<file path="config.mk">
export PLATFORM = ihp-sg13g2
export DESIGN_NAME = lsu_mem_ctrl
export DESIGN_NICKNAME = d
export VERILOG_FILES = /design/src/rtl/lsu_mem_ctrl.sv
export SDC_FILE = /design/constraint.sdc
export NUM_CORES = 1
export LEC_CHECK = 0
export ABC_CLOCK_PERIOD_IN_PS = 2450
export BUFFER_PORTS_ARGS = -buffer_cell sg13g2_buf_2
export CORE_UTILIZATION = 40
export CTS_BUF_LIST = sg13g2_buf_8
export DETAILED_ROUTE_END_ITERATION = 12
export PLACE_DENSITY = 0.67
export SLEW_MARGIN = 20
export SYNTH_ARGS = -nofsm -noshare
export SYNTH_HDL_FRONTEND = slang
export SYNTH_SLANG_ARGS = --single-unit
</file>
<file path="constraint.sdc">
create_clock -name clk -period 2.45 [get_ports clk]
set_clock_uncertainty 0.15 [all_clocks]
set_input_delay 0.49 -clock clk [delete_from_list [all_inputs] [get_ports clk]]
set_output_delay 0.49 -clock clk [all_outputs]
set_load 0.01 [all_outputs]
</file>
<file path="src/rtl/lsu_mem_ctrl.sv">
// lsu_mem_ctrl: load/store unit between the core datapath and a valid/ready
// data-memory bus. Aligns byte/halfword/word stores onto bus lanes, extracts
// and sign/zero-extends load data, and stalls the core while the bus is busy.
// Misaligned or unsupported accesses raise memFault without any bus cycle.
//
// Optional feature: define LSU_TIMEOUT_EN to abort a bus access that has not
// been accepted after TIMEOUT cycles (reported with a busErr pulse in DONE).
// Without the macro the bus may wait indefinitely and busErr is tied low.

module lsu_mem_ctrl #(
  parameter int TIMEOUT = 16
) (
  input  logic        clk,
  input  logic        rst,
  input  logic        memRead,
  input  logic        memWrite,
  input  logic [2:0]  funct3,
  input  logic [31:0] dataAdr,
  input  logic [31:0] writeData,
  output logic [31:0] readData,
  output logic        stall,
  output logic        memFault,
  output logic        busErr,
  output logic        busValid,
  input  logic        busReady,
  output logic        busWe,
  output logic [31:0] busAdr,
  output logic [3:0]  busWstrb,
  output logic [31:0] busWdata,
  input  logic [31:0] busRdata
);

  typedef enum logic [1:0] {
    ST_IDLE,
    ST_BUS,
    ST_DONE
  } state_t;

  state_t state_q, state_d;

  logic [31:0] bus_adr_q, bus_adr_d;
  logic        bus_we_q, bus_we_d;
  logic [3:0]  bus_wstrb_q, bus_wstrb_d;
  logic [31:0] bus_wdata_q, bus_wdata_d;
  logic [2:0]  funct3_q, funct3_d;
  logic [1:0]  adr_lo_q, adr_lo_d;
  logic [31:0] rd_reg_q, rd_reg_d;

  logic        req;
  logic        illegal;
  logic        misaligned;
  logic        accept;
  logic        expire;
  logic        err_now;
  logic [3:0]  st_wstrb;
  logic [31:0] st_wdata;
  logic [31:0] lane_word;
  logic [31:0] load_ext;

  // A TIMEOUT below one would make the abort fire before the bus can answer.
  if (TIMEOUT < 1) begin : g_bad_timeout
    $error("lsu_mem_ctrl: TIMEOUT must be at least 1");
  end

  // Classify the current core request: legality, alignment and fault flag.
  always_comb begin
    req        = memRead | memWrite;
    illegal    = 1'b0;
    misaligned = 1'b0;
    if (memWrite) begin
      case (funct3)
        3'b000, 3'b001, 3'b010: illegal = 1'b0;
        default:                illegal = 1'b1;
      endcase
    end else begin
      case (funct3)
        3'b000, 3'b001, 3'b010, 3'b100, 3'b101: illegal = 1'b0;
        default:                                illegal = 1'b1;
      endcase
    end
    case (funct3[1:0])
      2'b01:   misaligned = dataAdr[0];
      2'b10:   misaligned = |dataAdr[1:0];
      default: misaligned = 1'b0;
    endcase
    memFault = req & (illegal | misaligned);
    accept   = (state_q == ST_IDLE) & req & ~memFault;
  end

  // Place store data onto the byte lanes selected by the low address bits.
  always_comb begin
    st_wstrb = 4'b0000;
    st_wdata = writeData;
    case (funct3[1:0])
      2'b00: begin
        st_wstrb = 4'b0001 << dataAdr[1:0];
        st_wdata = {4{writeData[7:0]}};
      end
      2'b01: begin
        st_wstrb = 4'b0011 << dataAdr[1:0];
        st_wdata = {2{writeData[15:0]}};
      end
      default: begin
        st_wstrb = 4'b1111;
        st_wdata = writeData;
      end
    endcase
    if (!memWrite) begin
      st_wstrb = 4'b0000;
    end
  end

`ifdef LSU_TIMEOUT_EN
  localparam int CNT_W = $clog2(TIMEOUT + 1);
  localparam logic [CNT_W-1:0] CNT_LAST = CNT_W'(TIMEOUT - 1);

  logic [CNT_W-1:0] cnt_q, cnt_d;
  logic             timed_out_q, timed_out_d;

  // Count unanswered bus cycles; remember whether the access was aborted.
  always_comb begin
    cnt_d       = cnt_q;
    timed_out_d = timed_out_q;
    expire      = (state_q == ST_BUS) & ~busReady & (cnt_q == CNT_LAST);
    case (state_q)
      ST_IDLE: begin
        cnt_d       = '0;
        timed_out_d = 1'b0;
      end
      ST_BUS: begin
        if (!busReady) begin
          cnt_d = cnt_q + 1'b1;
        end
        timed_out_d = expire;
      end
      default: begin
        cnt_d       = cnt_q;
        timed_out_d = timed_out_q;
      end
    endcase
    err_now = (state_q == ST_DONE) & timed_out_q;
  end

  // Timeout counter and abort flag registers.
  always_ff @(posedge clk) begin
    if (rst) begin
      cnt_q       <= '0;
      timed_out_q <= 1'b0;
    end else begin
      cnt_q       <= cnt_d;
      timed_out_q <= timed_out_d;
    end
  end
`else
  // Without the timeout option the bus access is never aborted.
  always_comb begin
    expire  = 1'b0;
    err_now = 1'b0;
  end
`endif

  // FSM next-state: accept in IDLE, wait for the bus, present result once.
  always_comb begin
    state_d = state_q;
    case (state_q)
      ST_IDLE: begin
        if (accept) begin
          state_d = ST_BUS;
        end
      end
      ST_BUS: begin
        if (busReady || expire) begin
          state_d = ST_DONE;
        end
      end
      ST_DONE: state_d = ST_IDLE;
      default: state_d = ST_IDLE;
    endcase
  end

  // Capture the bus request when accepted and the read data on completion.
  always_comb begin
    bus_adr_d   = bus_adr_q;
    bus_we_d    = bus_we_q;
    bus_wstrb_d = bus_wstrb_q;
    bus_wdata_d = bus_wdata_q;
    funct3_d    = funct3_q;
    adr_lo_d    = adr_lo_q;
    rd_reg_d    = rd_reg_q;
    if (accept) begin
      bus_adr_d   = {dataAdr[31:2], 2'b00};
      bus_we_d    = memWrite;
      bus_wstrb_d = st_wstrb;
      bus_wdata_d = st_wdata;
      funct3_d    = funct3;
      adr_lo_d    = dataAdr[1:0];
    end
    if ((state_q == ST_BUS) && busReady) begin
      rd_reg_d = busRdata;
    end
  end

  // State and datapath registers with synchronous reset.
  always_ff @(posedge clk) begin
    if (rst) begin
      state_q     <= ST_IDLE;
      bus_adr_q   <= '0;
      bus_we_q    <= 1'b0;
      bus_wstrb_q <= '0;
      bus_wdata_q <= '0;
      funct3_q    <= '0;
      adr_lo_q    <= '0;
      rd_reg_q    <= '0;
    end else begin
      state_q     <= state_d;
      bus_adr_q   <= bus_adr_d;
      bus_we_q    <= bus_we_d;
      bus_wstrb_q <= bus_wstrb_d;
      bus_wdata_q <= bus_wdata_d;
      funct3_q    <= funct3_d;
      adr_lo_q    <= adr_lo_d;
      rd_reg_q    <= rd_reg_d;
    end
  end

  // Extract and extend the addressed byte/halfword from the captured word.
  always_comb begin
    lane_word = rd_reg_q >> {adr_lo_q, 3'b000};
    case (funct3_q[1:0])
      2'b00:   load_ext = {{24{~funct3_q[2] & lane_word[7]}}, lane_word[7:0]};
      2'b01:   load_ext = {{16{~funct3_q[2] & lane_word[15]}}, lane_word[15:0]};
      default: load_ext = lane_word;
    endcase
  end

  // FSM outputs: bus handshake, core stall, result and error reporting.
  always_comb begin
    busValid = (state_q == ST_BUS);
    stall    = accept | (state_q == ST_BUS);
    busErr   = err_now;
    readData = '0;
    if ((state_q == ST_DONE) && !err_now) begin
      readData = load_ext;
    end
  end

  assign busAdr   = bus_adr_q;
  assign busWe    = bus_we_q;
  assign busWstrb = bus_wstrb_q;
  assign busWdata = bus_wdata_q;

endmodule

</file>
==> flow_metrics.tcl, run 1 <==
set metrics [dict create \
    status "finished, violations left" \
    violations "max-fanout violations" \
    setup_viol 0 \
    crit_path_end "readData[14]" \
    cts_tree "built" \
    finalWirelength_um 27770 \
    rr_startpoint "state_q[1]" \
    mostFrequentLayoutCell "buf_2" \
    final_cell_mix "buf_2 (206), a21oi_1 (119), dfrbpq_1 (106), tiehi (106), buf_1 (97)" \
    cts_buffers 17 \
    wl_metal2_um 14340 \
    reg2reg_depth 6 \
    grt-ovfl-total 0 \
    grt_pass1_wl_um 42030 \
    dr.pass1.iters 4 \
    critPathMaxStageDelay_ns 0.26 \
    drtIter0Drc 309 \
    cts_resized 0 \
    wl_metal4_um 502 \
    slew_violations 0 \
    clkTransAtPathRegs_ns 0.03 \
    ant_nets 0 \
    cts_sinks 106 \
    clock_latency_ns 0.23 \
    finalHoldViolCount 0 \
    grt_max_degree 17 \
    syn_area_um2 11230 \
    grt_setup_unrepaired "no" \
    syn_inst 671 \
    syn_to_final_growth_pct 23.23 \
    taps 0 \
    relSlewSlack 0.8145 \
    drv_fanout 1 \
    design.portCount 209 \
    antenna_found_initial 0 \
    drt-wirelength-per-cell_um 27.10 \
    seq_area_um2 5193 \
    maxCapViolations 0 \
    p_per_area_nw_per_um2 285.3 \
    ys_ff_latch 106 \
    start_util 0.4136 \
    cts-htree-levels 4 \
    fmax_ghz 0.4491 \
    cts_setup_buffers 0 \
    core_um2 27150 \
    worst-path-stages 7 \
    placementRows 43 \
    cp_slowest_cell "dfrbpq_1" \
    hpwl_um 22820 \
    top_layer_used "Metal4" \
    dr_total_vias 5797 \
    dieHeight_um 202.6 \
    vdd.ir_drop.worst_uv 2640 \
    nNetsFinal 1125 \
    cp-startpoint "adr_lo_q[1]" \
    reg2reg_slack_ns 0.90 \
    ys_types 33 \
    wl_metal3_um 12940 \
    min_period_over_period 0.9088 \
    critPathCaptureType "primary output" \
    ys_seq_area_frac 0.4624 \
    multi_input_area_um2 4832 \
    critPathMaxFanout 7 \
    gp_congestion 0.5772 \
    drive_above_1_share 0.2322 \
    crit_buf_inv 4 \
    crit_top_cell "buf_1" \
    grt_use_total 0.08949 \
    cp_top_family "buffers and inverters" \
    dieArea_um2 41030 \
    path_cells "buf_1 > buf_1 > buf_1 > mux2_1 > a221oi_1 > nor2_1 > buf_2" \
    post-route-min-period_ns 2.227 \
    avgSynthCellArea_um2 16.74 \
    utilization 0.5097 \
    ys_warn_count 1 \
    r2r-end "busWdata[28]" \
    p_leak_nw 890.4 \
    antenna_cells 0 \
    grt_pass1_vias 6140 \
    place.port_buffers 205 \
    cts_root_buffer "buf_8" \
    hold_buffers 0 \
    tightest_slew_ns 0.4651 \
    fillers 1620 \
    crit_required_ns 1.81 \
    ctsLongestPathBuffers 2 \
    fin_tns_setup_ns 0 \
    die_x_um 202.6 \
    crit_type "reg2out" \
    drc 0 \
    hold_class "reg2reg" \
    cp-start-kind "flop" \
    cp.arrival_ns 1.59 \
    vias_per_cell 5.656 \
]
worst min path at each step:
stage / endpoint / depth (start not counted) / slack [ns] / from
floorplan: rd_reg_q[8] / 2 / 0.13 / rd_reg_q[8]
global placement: busWdata[23] / 2 / 0.13 / busWdata[23]
detailed placement: busWdata[19] / 2 / 0.13 / busWdata[19]
CTS: busWdata[14] / 2 / 0.14 / busWdata[14]
global route: busWdata[14] / 2 / 0.15 / busWdata[14]
finish: busWdata[13] / 2 / 0.14 / busWdata[13]
registers in the layout (all words and copies together), names as in the netlist:
signal	cells
busWdata	32
rd_reg_q	32
busAdr	30
busWstrb	4
funct3_q	3
adr_lo_q	2
state_q	2
busWe	1
area by class of cell:
cell class | count | share of cell area
clock buffer | 17 | 0.02898
clock inverter | 6 | 0.002360
multi-input combinational | 481 | 0.3492
sequential | 106 | 0.3752
inverter | 3 | 0.001180
timing repair buffer | 303 | 0.1859
tie | 109 | 0.05717
cell usage after synthesis (all sizes together):
cell | number | area share
a21o | 1 | 0.0011
a21oi | 125 | 0.10
a221oi | 7 | 0.0090
and2 | 2 | 0.0016
buf | 78 | 0.10
dfrbpq | 106 | 0.46
dlygate4sd2 | 1 | 0.0013
inv | 3 | 0.0015
mux2 | 54 | 0.088
mux4 | 1 | 0.0034
nand2 | 84 | 0.054
nand2b | 7 | 0.0057
nand3 | 54 | 0.044
nand3b | 1 | 0.0011
nand4 | 5 | 0.0048
nor2 | 24 | 0.016
nor2b | 10 | 0.0084
nor3 | 38 | 0.033
nor4 | 1 | 0.0019
o21ai | 63 | 0.051
or2 | 1 | 0.00081
or3 | 2 | 0.0023
tiehi | 1 | 0.00065
tielo | 1 | 0.00065
xor2 | 1 | 0.0013
report_power, final:
part           switching, mW  internal, mW
Sequential            0.0397          2.46
Combinational          0.293         0.213
Clock                  0.430         0.514
Total                  0.763          3.18
stage by stage:
step / setup slack [ns] / hold WS (ns) / area [um^2] / total power [mW] / cells
final: 0.2234 / 0.1401 / 13840 / 3.948 / 1025
after global routing: 0.07993 / 0.1542 / 13840 / 4.097 / 1025
after CTS: 0.2055 / 0.1443 / 13840 / 3.975 / 1025
after detailed placement: 0.4179 / 0.1336 / 13400 / 3.025 / 1002
after global placement: 0.4250 / 0.1270 / 13400 / 3.020 / 1002
after floorplan: 0.6090 / 0.1255 / 12010 / 2.882 / 778
logic make-up after synthesis:
family                 after synthesis  synth area share
multiplexers                        55           0.09129
AO/OA/AOI/OAI                      196            0.1650
other                                2          0.001293
AND/OR/NAND/NOR                    229            0.1727
buffers and inverters               82            0.1060
XOR/XNOR                             1          0.001293
flip-flops                         106            0.4624
worst reg2reg max path, stage delays in order, from the launching register on:
cell	delay (ns)
dfrbpq_1	0.21
nor3_1	0.23
buf_1	0.19
buf_1	0.18
buf_1	0.22
nand3_1	0.15
a21oi_1	0.09
routing by layer:
layer,GRT usage,vias to the layer above
Metal1,-,3034
Metal2,0.2169,2672
Metal3,0.1483,91
Metal4,0,0
Metal5,0,-
No activity file was read; power rests on OpenSTA's default activity.
==> run 2, diff against run 1 <==
ABC_CLOCK_PERIOD_IN_PS = 2800   (was 2450)
clock period = 2.8 ns   (was 2.45 ns; I/O delays follow)
==> run 2 against run 1 <==
The run still ends with max-fanout violations unresolved; die area unchanged; via count down 2.1%; flip-flop and latch count unchanged; register-to-register slack better by 0.19 ns; hold slack better by 0.00051 ns; largest cell class unchanged; largest power group unchanged.
==> flow_metrics.tcl, run 2 (same netlist as run 1, synthesis figures left out) <==
set metrics [dict create \
    status "finished, violations left" \
    violations "max-fanout violations" \
    min_period_over_period 0.8302 \
    fmax_ghz 0.4302 \
    fin_cells 1019 \
    hold_class "reg2reg" \
    grt_pass1_vias 6243 \
    place.port_buffers 205 \
    grt_pass1_wl_um 42290 \
    dpl.cell_count 996 \
    grt_max_degree 17 \
    dr.pass1.iters 4 \
    vias_per_cell 5.571 \
    layout_setup_ws_ns 0.4755 \
    p_per_area_nw_per_um2 250.6 \
    top_layer_used "Metal5" \
    syn_to_final_growth_pct 22.85 \
    utilization 0.5081 \
    intPower_mw 2.784 \
    wl_metal2_um 14350 \
    finalHoldViolCount 0 \
    cp.arrival_ns 1.61 \
    placed_cell_area_um2 13360 \
    clkTransAtPathRegs_ns 0.03 \
    p_total_mw 3.457 \
    cts_buffers 17 \
    switching_share 0.1943 \
    rr_startpoint "state_q[1]" \
    critPathMaxFanout 8 \
    crit_required_ns 2.09 \
    ant_nets 0 \
    fin_tns_setup_ns 0 \
    clock_latency_ns 0.23 \
    cp-startpoint "adr_lo_q[0]" \
    dr_total_vias 5677 \
    placementRows 43 \
    whs_path_depth 2 \
    final_cell_mix "buf_2 (206), a21oi_1 (119), dfrbpq_1 (106), tiehi (106), buf_1 (91)" \
    reg2reg_depth 6 \
    fillers 1672 \
    setup_viol 0 \
    grt_use_total 0.09043 \
    p_leak_nw 885.4 \
    finalWirelength_um 27700 \
    core_um2 27150 \
    antenna_found_initial 0 \
    slew_violations 0 \
    wl_metal4_um 265 \
    taps 0 \
    maxCapViolations 0 \
    cts_root_buffer "buf_8" \
    tightest_slew_ns 0.4742 \
    die_x_um 202.6 \
    nNetsFinal 1119 \
    mostFrequentLayoutCell "buf_2" \
    crit_path_end "readData[22]" \
    r2r-end "busAdr[17]" \
    dieHeight_um 202.6 \
    p_sw_uw 671.6 \
    dieArea_um2 41030 \
    p_clk_frac 0.240 \
    vdd.ir_drop.worst_uv 4097 \
    drt-wirelength-per-cell_um 27.18 \
    grt_setup_unrepaired "no" \
    grt-ovfl-total 0 \
    crit_type "reg2out" \
    drive_above_1_share 0.2336 \
    wl_metal3_um 13060 \
    stdcell_area_um2 13790 \
    whs_ns 0.1406 \
    hold_buffers 0 \
    hpwl_um 22950 \
    pre_cts_ws_ns 0.6126 \
    post-route-min-period_ns 2.324 \
    antenna_cells 0 \
    p_comb_frac 0.128 \
    design.portCount 209 \
    ctsLongestPathBuffers 2 \
    cts_tree "built" \
    power_frac_seq 0.632 \
    cts_sinks 106 \
    cts_resized 0 \
    start_util 0.4136 \
    critPathCaptureType "primary output" \
    reg2reg_slack_ns 1.09 \
    cts-htree-levels 4 \
    drtIter0Drc 334 \
    cts_setup_buffers 0 \
    cp-start-kind "flop" \
    relSlewSlack 0.8109 \
    drc 0 \
    gp_congestion 0.5821 \
    drv_fanout 1 \
]
## run 2: changes by cell type in the layout (fill, tap and decap cells not counted), sizes merged
cell,delta
buf,-6
## run 2: cell type report
cell class | count | area [um^2] | share of cell area
flip-flops and latches | 106 | 5193 | 0.3764
multi-input cells | 481 | 4832 | 0.3503
repair buffers | 297 | 2529 | 0.1833
tie cells | 109 | 791.1 | 0.05735
clock buffers | 17 | 401.0 | 0.02907
clock inverters | 6 | 32.66 | 0.002367
inverters | 3 | 16.33 | 0.001184
## run 2: routing by layer
layer	vias up	track usage
Metal5	-	0
Metal4	4	0
Metal3	62	0.1514
Metal2	2601	0.2171
Metal1	3010	-
## run 2: power groups by stage
stage                     logic (mW)  clock network (mW)  registers, mW
after floorplan                0.316                   0           2.21
final                          0.441               0.830           2.19
after global placement         0.435                   0           2.21
after detailed placement       0.439                   0           2.21
after CTS                      0.441               0.854           2.18
after global routing           0.490               0.900           2.19
## run 2: critical path, stage by stage (launching register included)
cell and delay, ns:
dfrbpq_1 0.27, buf_1 0.21, or3_1 0.14, nand4_1 0.21, buf_1 0.20, buf_1 0.15, a21oi_1 0.10, buf_2 0.11
## run 2: worst min-delay path by stage
stage                 startpoint      endpoint
floorplan            rd_reg_q[8]   rd_reg_q[8]
global placement    busWdata[23]  busWdata[23]
detailed placement  busWdata[22]  busWdata[22]
CTS                 busWdata[22]  busWdata[22]
global route        busWdata[22]  busWdata[22]
finish              busWdata[23]  busWdata[23]
==> run 3, diff against run 2 <==
ABC_CLOCK_PERIOD_IN_PS = 2200   (was 2800)
clock period = 2.2 ns   (was 2.8 ns; I/O delays follow)
==> run 3 against run 2 <==
The flow still finishes with violations (max-fanout violations); combinational power up 28%; register-to-register slack got worse by 0.33 ns; sequential share of layout area fell by 0.11 points; routed wire length is 0.98% higher; power is 27% higher; hold slack better by 0.0036 ns; final area grew 0.29%; via count rose by 0.62%; clock-buffer cell count stayed put; flip-flop and latch count stayed put; first-iteration DRC count shrank 7.8%; non-clock buffer count grew 4; critical path type unchanged; highest routed layer unchanged.
==> flow_metrics.tcl, run 3 (same netlist as run 1, synthesis figures left out) <==
set metrics [dict create \
    final_cell_mix "buf_2 (212), a21oi_1 (119), dfrbpq_1 (106), tiehi (106), buf_1 (89)" \
    cts-htree-levels 4 \
    grt_pass1_wl_um 42470 \
    mostFrequentLayoutCell "buf_2" \
    p_leak_nw 887.4 \
    post-route-min-period_ns 2.060 \
    crit_buf_inv 2 \
    vdd.ir_drop.worst_uv 9098 \
    antenna_cells 0 \
    grt_pass1_vias 6097 \
    taps 0 \
    relSlewSlack 0.8123 \
    grt_use_total 0.09029 \
    crit_required_ns 1.61 \
    min_to "busWdata[22]" \
    placementRows 43 \
    cp_slowest_cell "nand4_1" \
    min_period_over_period 0.9362 \
    drive_above_1_share 0.2385 \
    die_x_um 202.6 \
    dieArea_um2 41030 \
    cts_sinks 106 \
    place.port_buffers 205 \
    grt-ovfl-total 0 \
    dieHeight_um 202.6 \
    slew_violations 0 \
    cp.arrival_ns 1.47 \
    hold_class "reg2reg" \
    hpwl_um 23180 \
    drv_fanout 1 \
    antenna_found_initial 0 \
    cp-start-kind "flop" \
    cts_root_buffer "buf_8" \
    grt_max_degree 17 \
    crit_type "reg2out" \
    cp_top_family "simple AND/OR/NAND/NOR gates" \
    fillers 1644 \
    syn_to_final_growth_pct 23.20 \
    hold_buffers 0 \
    rr_startpoint "state_q[1]" \
    clock_latency_ns 0.23 \
    cts_resized 0 \
    drc 0 \
    utilization 0.5096 \
    start_util 0.4136 \
    violations "max-fanout violations" \
    stdcell_area_um2 13830 \
    core_um2 27150 \
    fin_tns_setup_ns 0 \
    reg2reg_slack_ns 0.76 \
    maxCapViolations 0 \
    nNetsFinal 1123 \
    finalWirelength_um 27970 \
    p_per_area_nw_per_um2 317.4 \
    cts_buffers 17 \
    path_cells "mux2_1 > nand2b_1 > nand4_1 > buf_1 > a21oi_1 > buf_2" \
    whs_path_depth 2 \
    tightest_slew_ns 0.4705 \
    gp_congestion 0.6074 \
    dr_total_vias 5712 \
    design.portCount 209 \
    critPathMaxFanout 8 \
    fmax_ghz 0.4855 \
    finalHoldViolCount 0 \
    fin_cells 1023 \
    setup_viol 0 \
    vias_per_cell 5.584 \
    min-delay-start "busWdata[22]" \
    status "finished, violations left" \
    drt-wirelength-per-cell_um 27.34 \
    ctsLongestPathBuffers 2 \
    dpl.cell_count 1000 \
    critPathCaptureType "primary output" \
    placed_cell_area_um2 13400 \
    cts_tree "built" \
    cts_setup_buffers 0 \
    r2r-end "busWdata[22]" \
    clkTransAtPathRegs_ns 0.03 \
    critPathMaxStageDelay_ns 0.30 \
    dr.pass1.iters 4 \
    reg2reg_depth 6 \
    drtIter0Drc 308 \
    ant_nets 0 \
    grt_setup_unrepaired "no" \
]
## run 3: through the flow
stage / worst slack (ns) / hold WS, ns / total power [mW]
after floorplan: 0.4590 / 0.1255 / 3.209
after global placement: 0.4224 / 0.1300 / 3.366
after detailed placement: 0.3674 / 0.1373 / 3.372
after CTS: 0.1427 / 0.1466 / 4.421
after global routing: 0.005516 / 0.1597 / 4.555
final: 0.1403 / 0.1442 / 4.392
## run 3: per-layer routing
layer   part of all wire  wire length [um]  up-vias  global-route usage
Metal1                 -                 -     3033                   -
Metal2              0.53             14850     2572              0.2258
Metal3              0.45             12510      102              0.1442
Metal4             0.021               590        5                   0
Metal5           0.00068                19        -                   0
## run 3: area by class of cell
| cell class | instances | area (um^2) | area share |
|---|---|---|---|
| Timing Repair Buffer | 301 | 2569 | 0.1857 |
| Clock inverter | 6 | 32.66 | 0.002361 |
| Clock buffer | 17 | 401.0 | 0.02898 |
| Inverter | 3 | 16.33 | 0.001180 |
| Tie cell | 109 | 791.1 | 0.05718 |
| Multi-Input combinational cell | 481 | 4832 | 0.3492 |
| Sequential cell | 106 | 5193 | 0.3753 |
## run 3: worst max-delay path by stage
stage | depth (start not counted) | slack (ns) | to | from
2_1_floorplan | 8 | 0.46 | stall | funct3[0]
3_3_place_gp | 6 | 0.42 | readData[19] | adr_lo_q[1]
3_5_place_dp | 8 | 0.37 | busWdata[22] | memWrite
4_1_cts | 6 | 0.14 | readData[8] | adr_lo_q[0]
5_1_grt | 6 | 0.006 | readData[17] | adr_lo_q[1]
6_report | 6 | 0.14 | readData[21] | adr_lo_q[1]
## run 3: tightest hold or removal path: stages (launching register included)
cell and delay, ns:
dfrbpq_1 0.19, a21oi_2 0.04, nor3_1 0.04
## run 3: report_power, final
part | switching, mW | internal (mW)
Clock | 0.470 | 0.572
Sequential | 0.0475 | 2.74
Combinational | 0.327 | 0.239
Total | 0.844 | 3.55
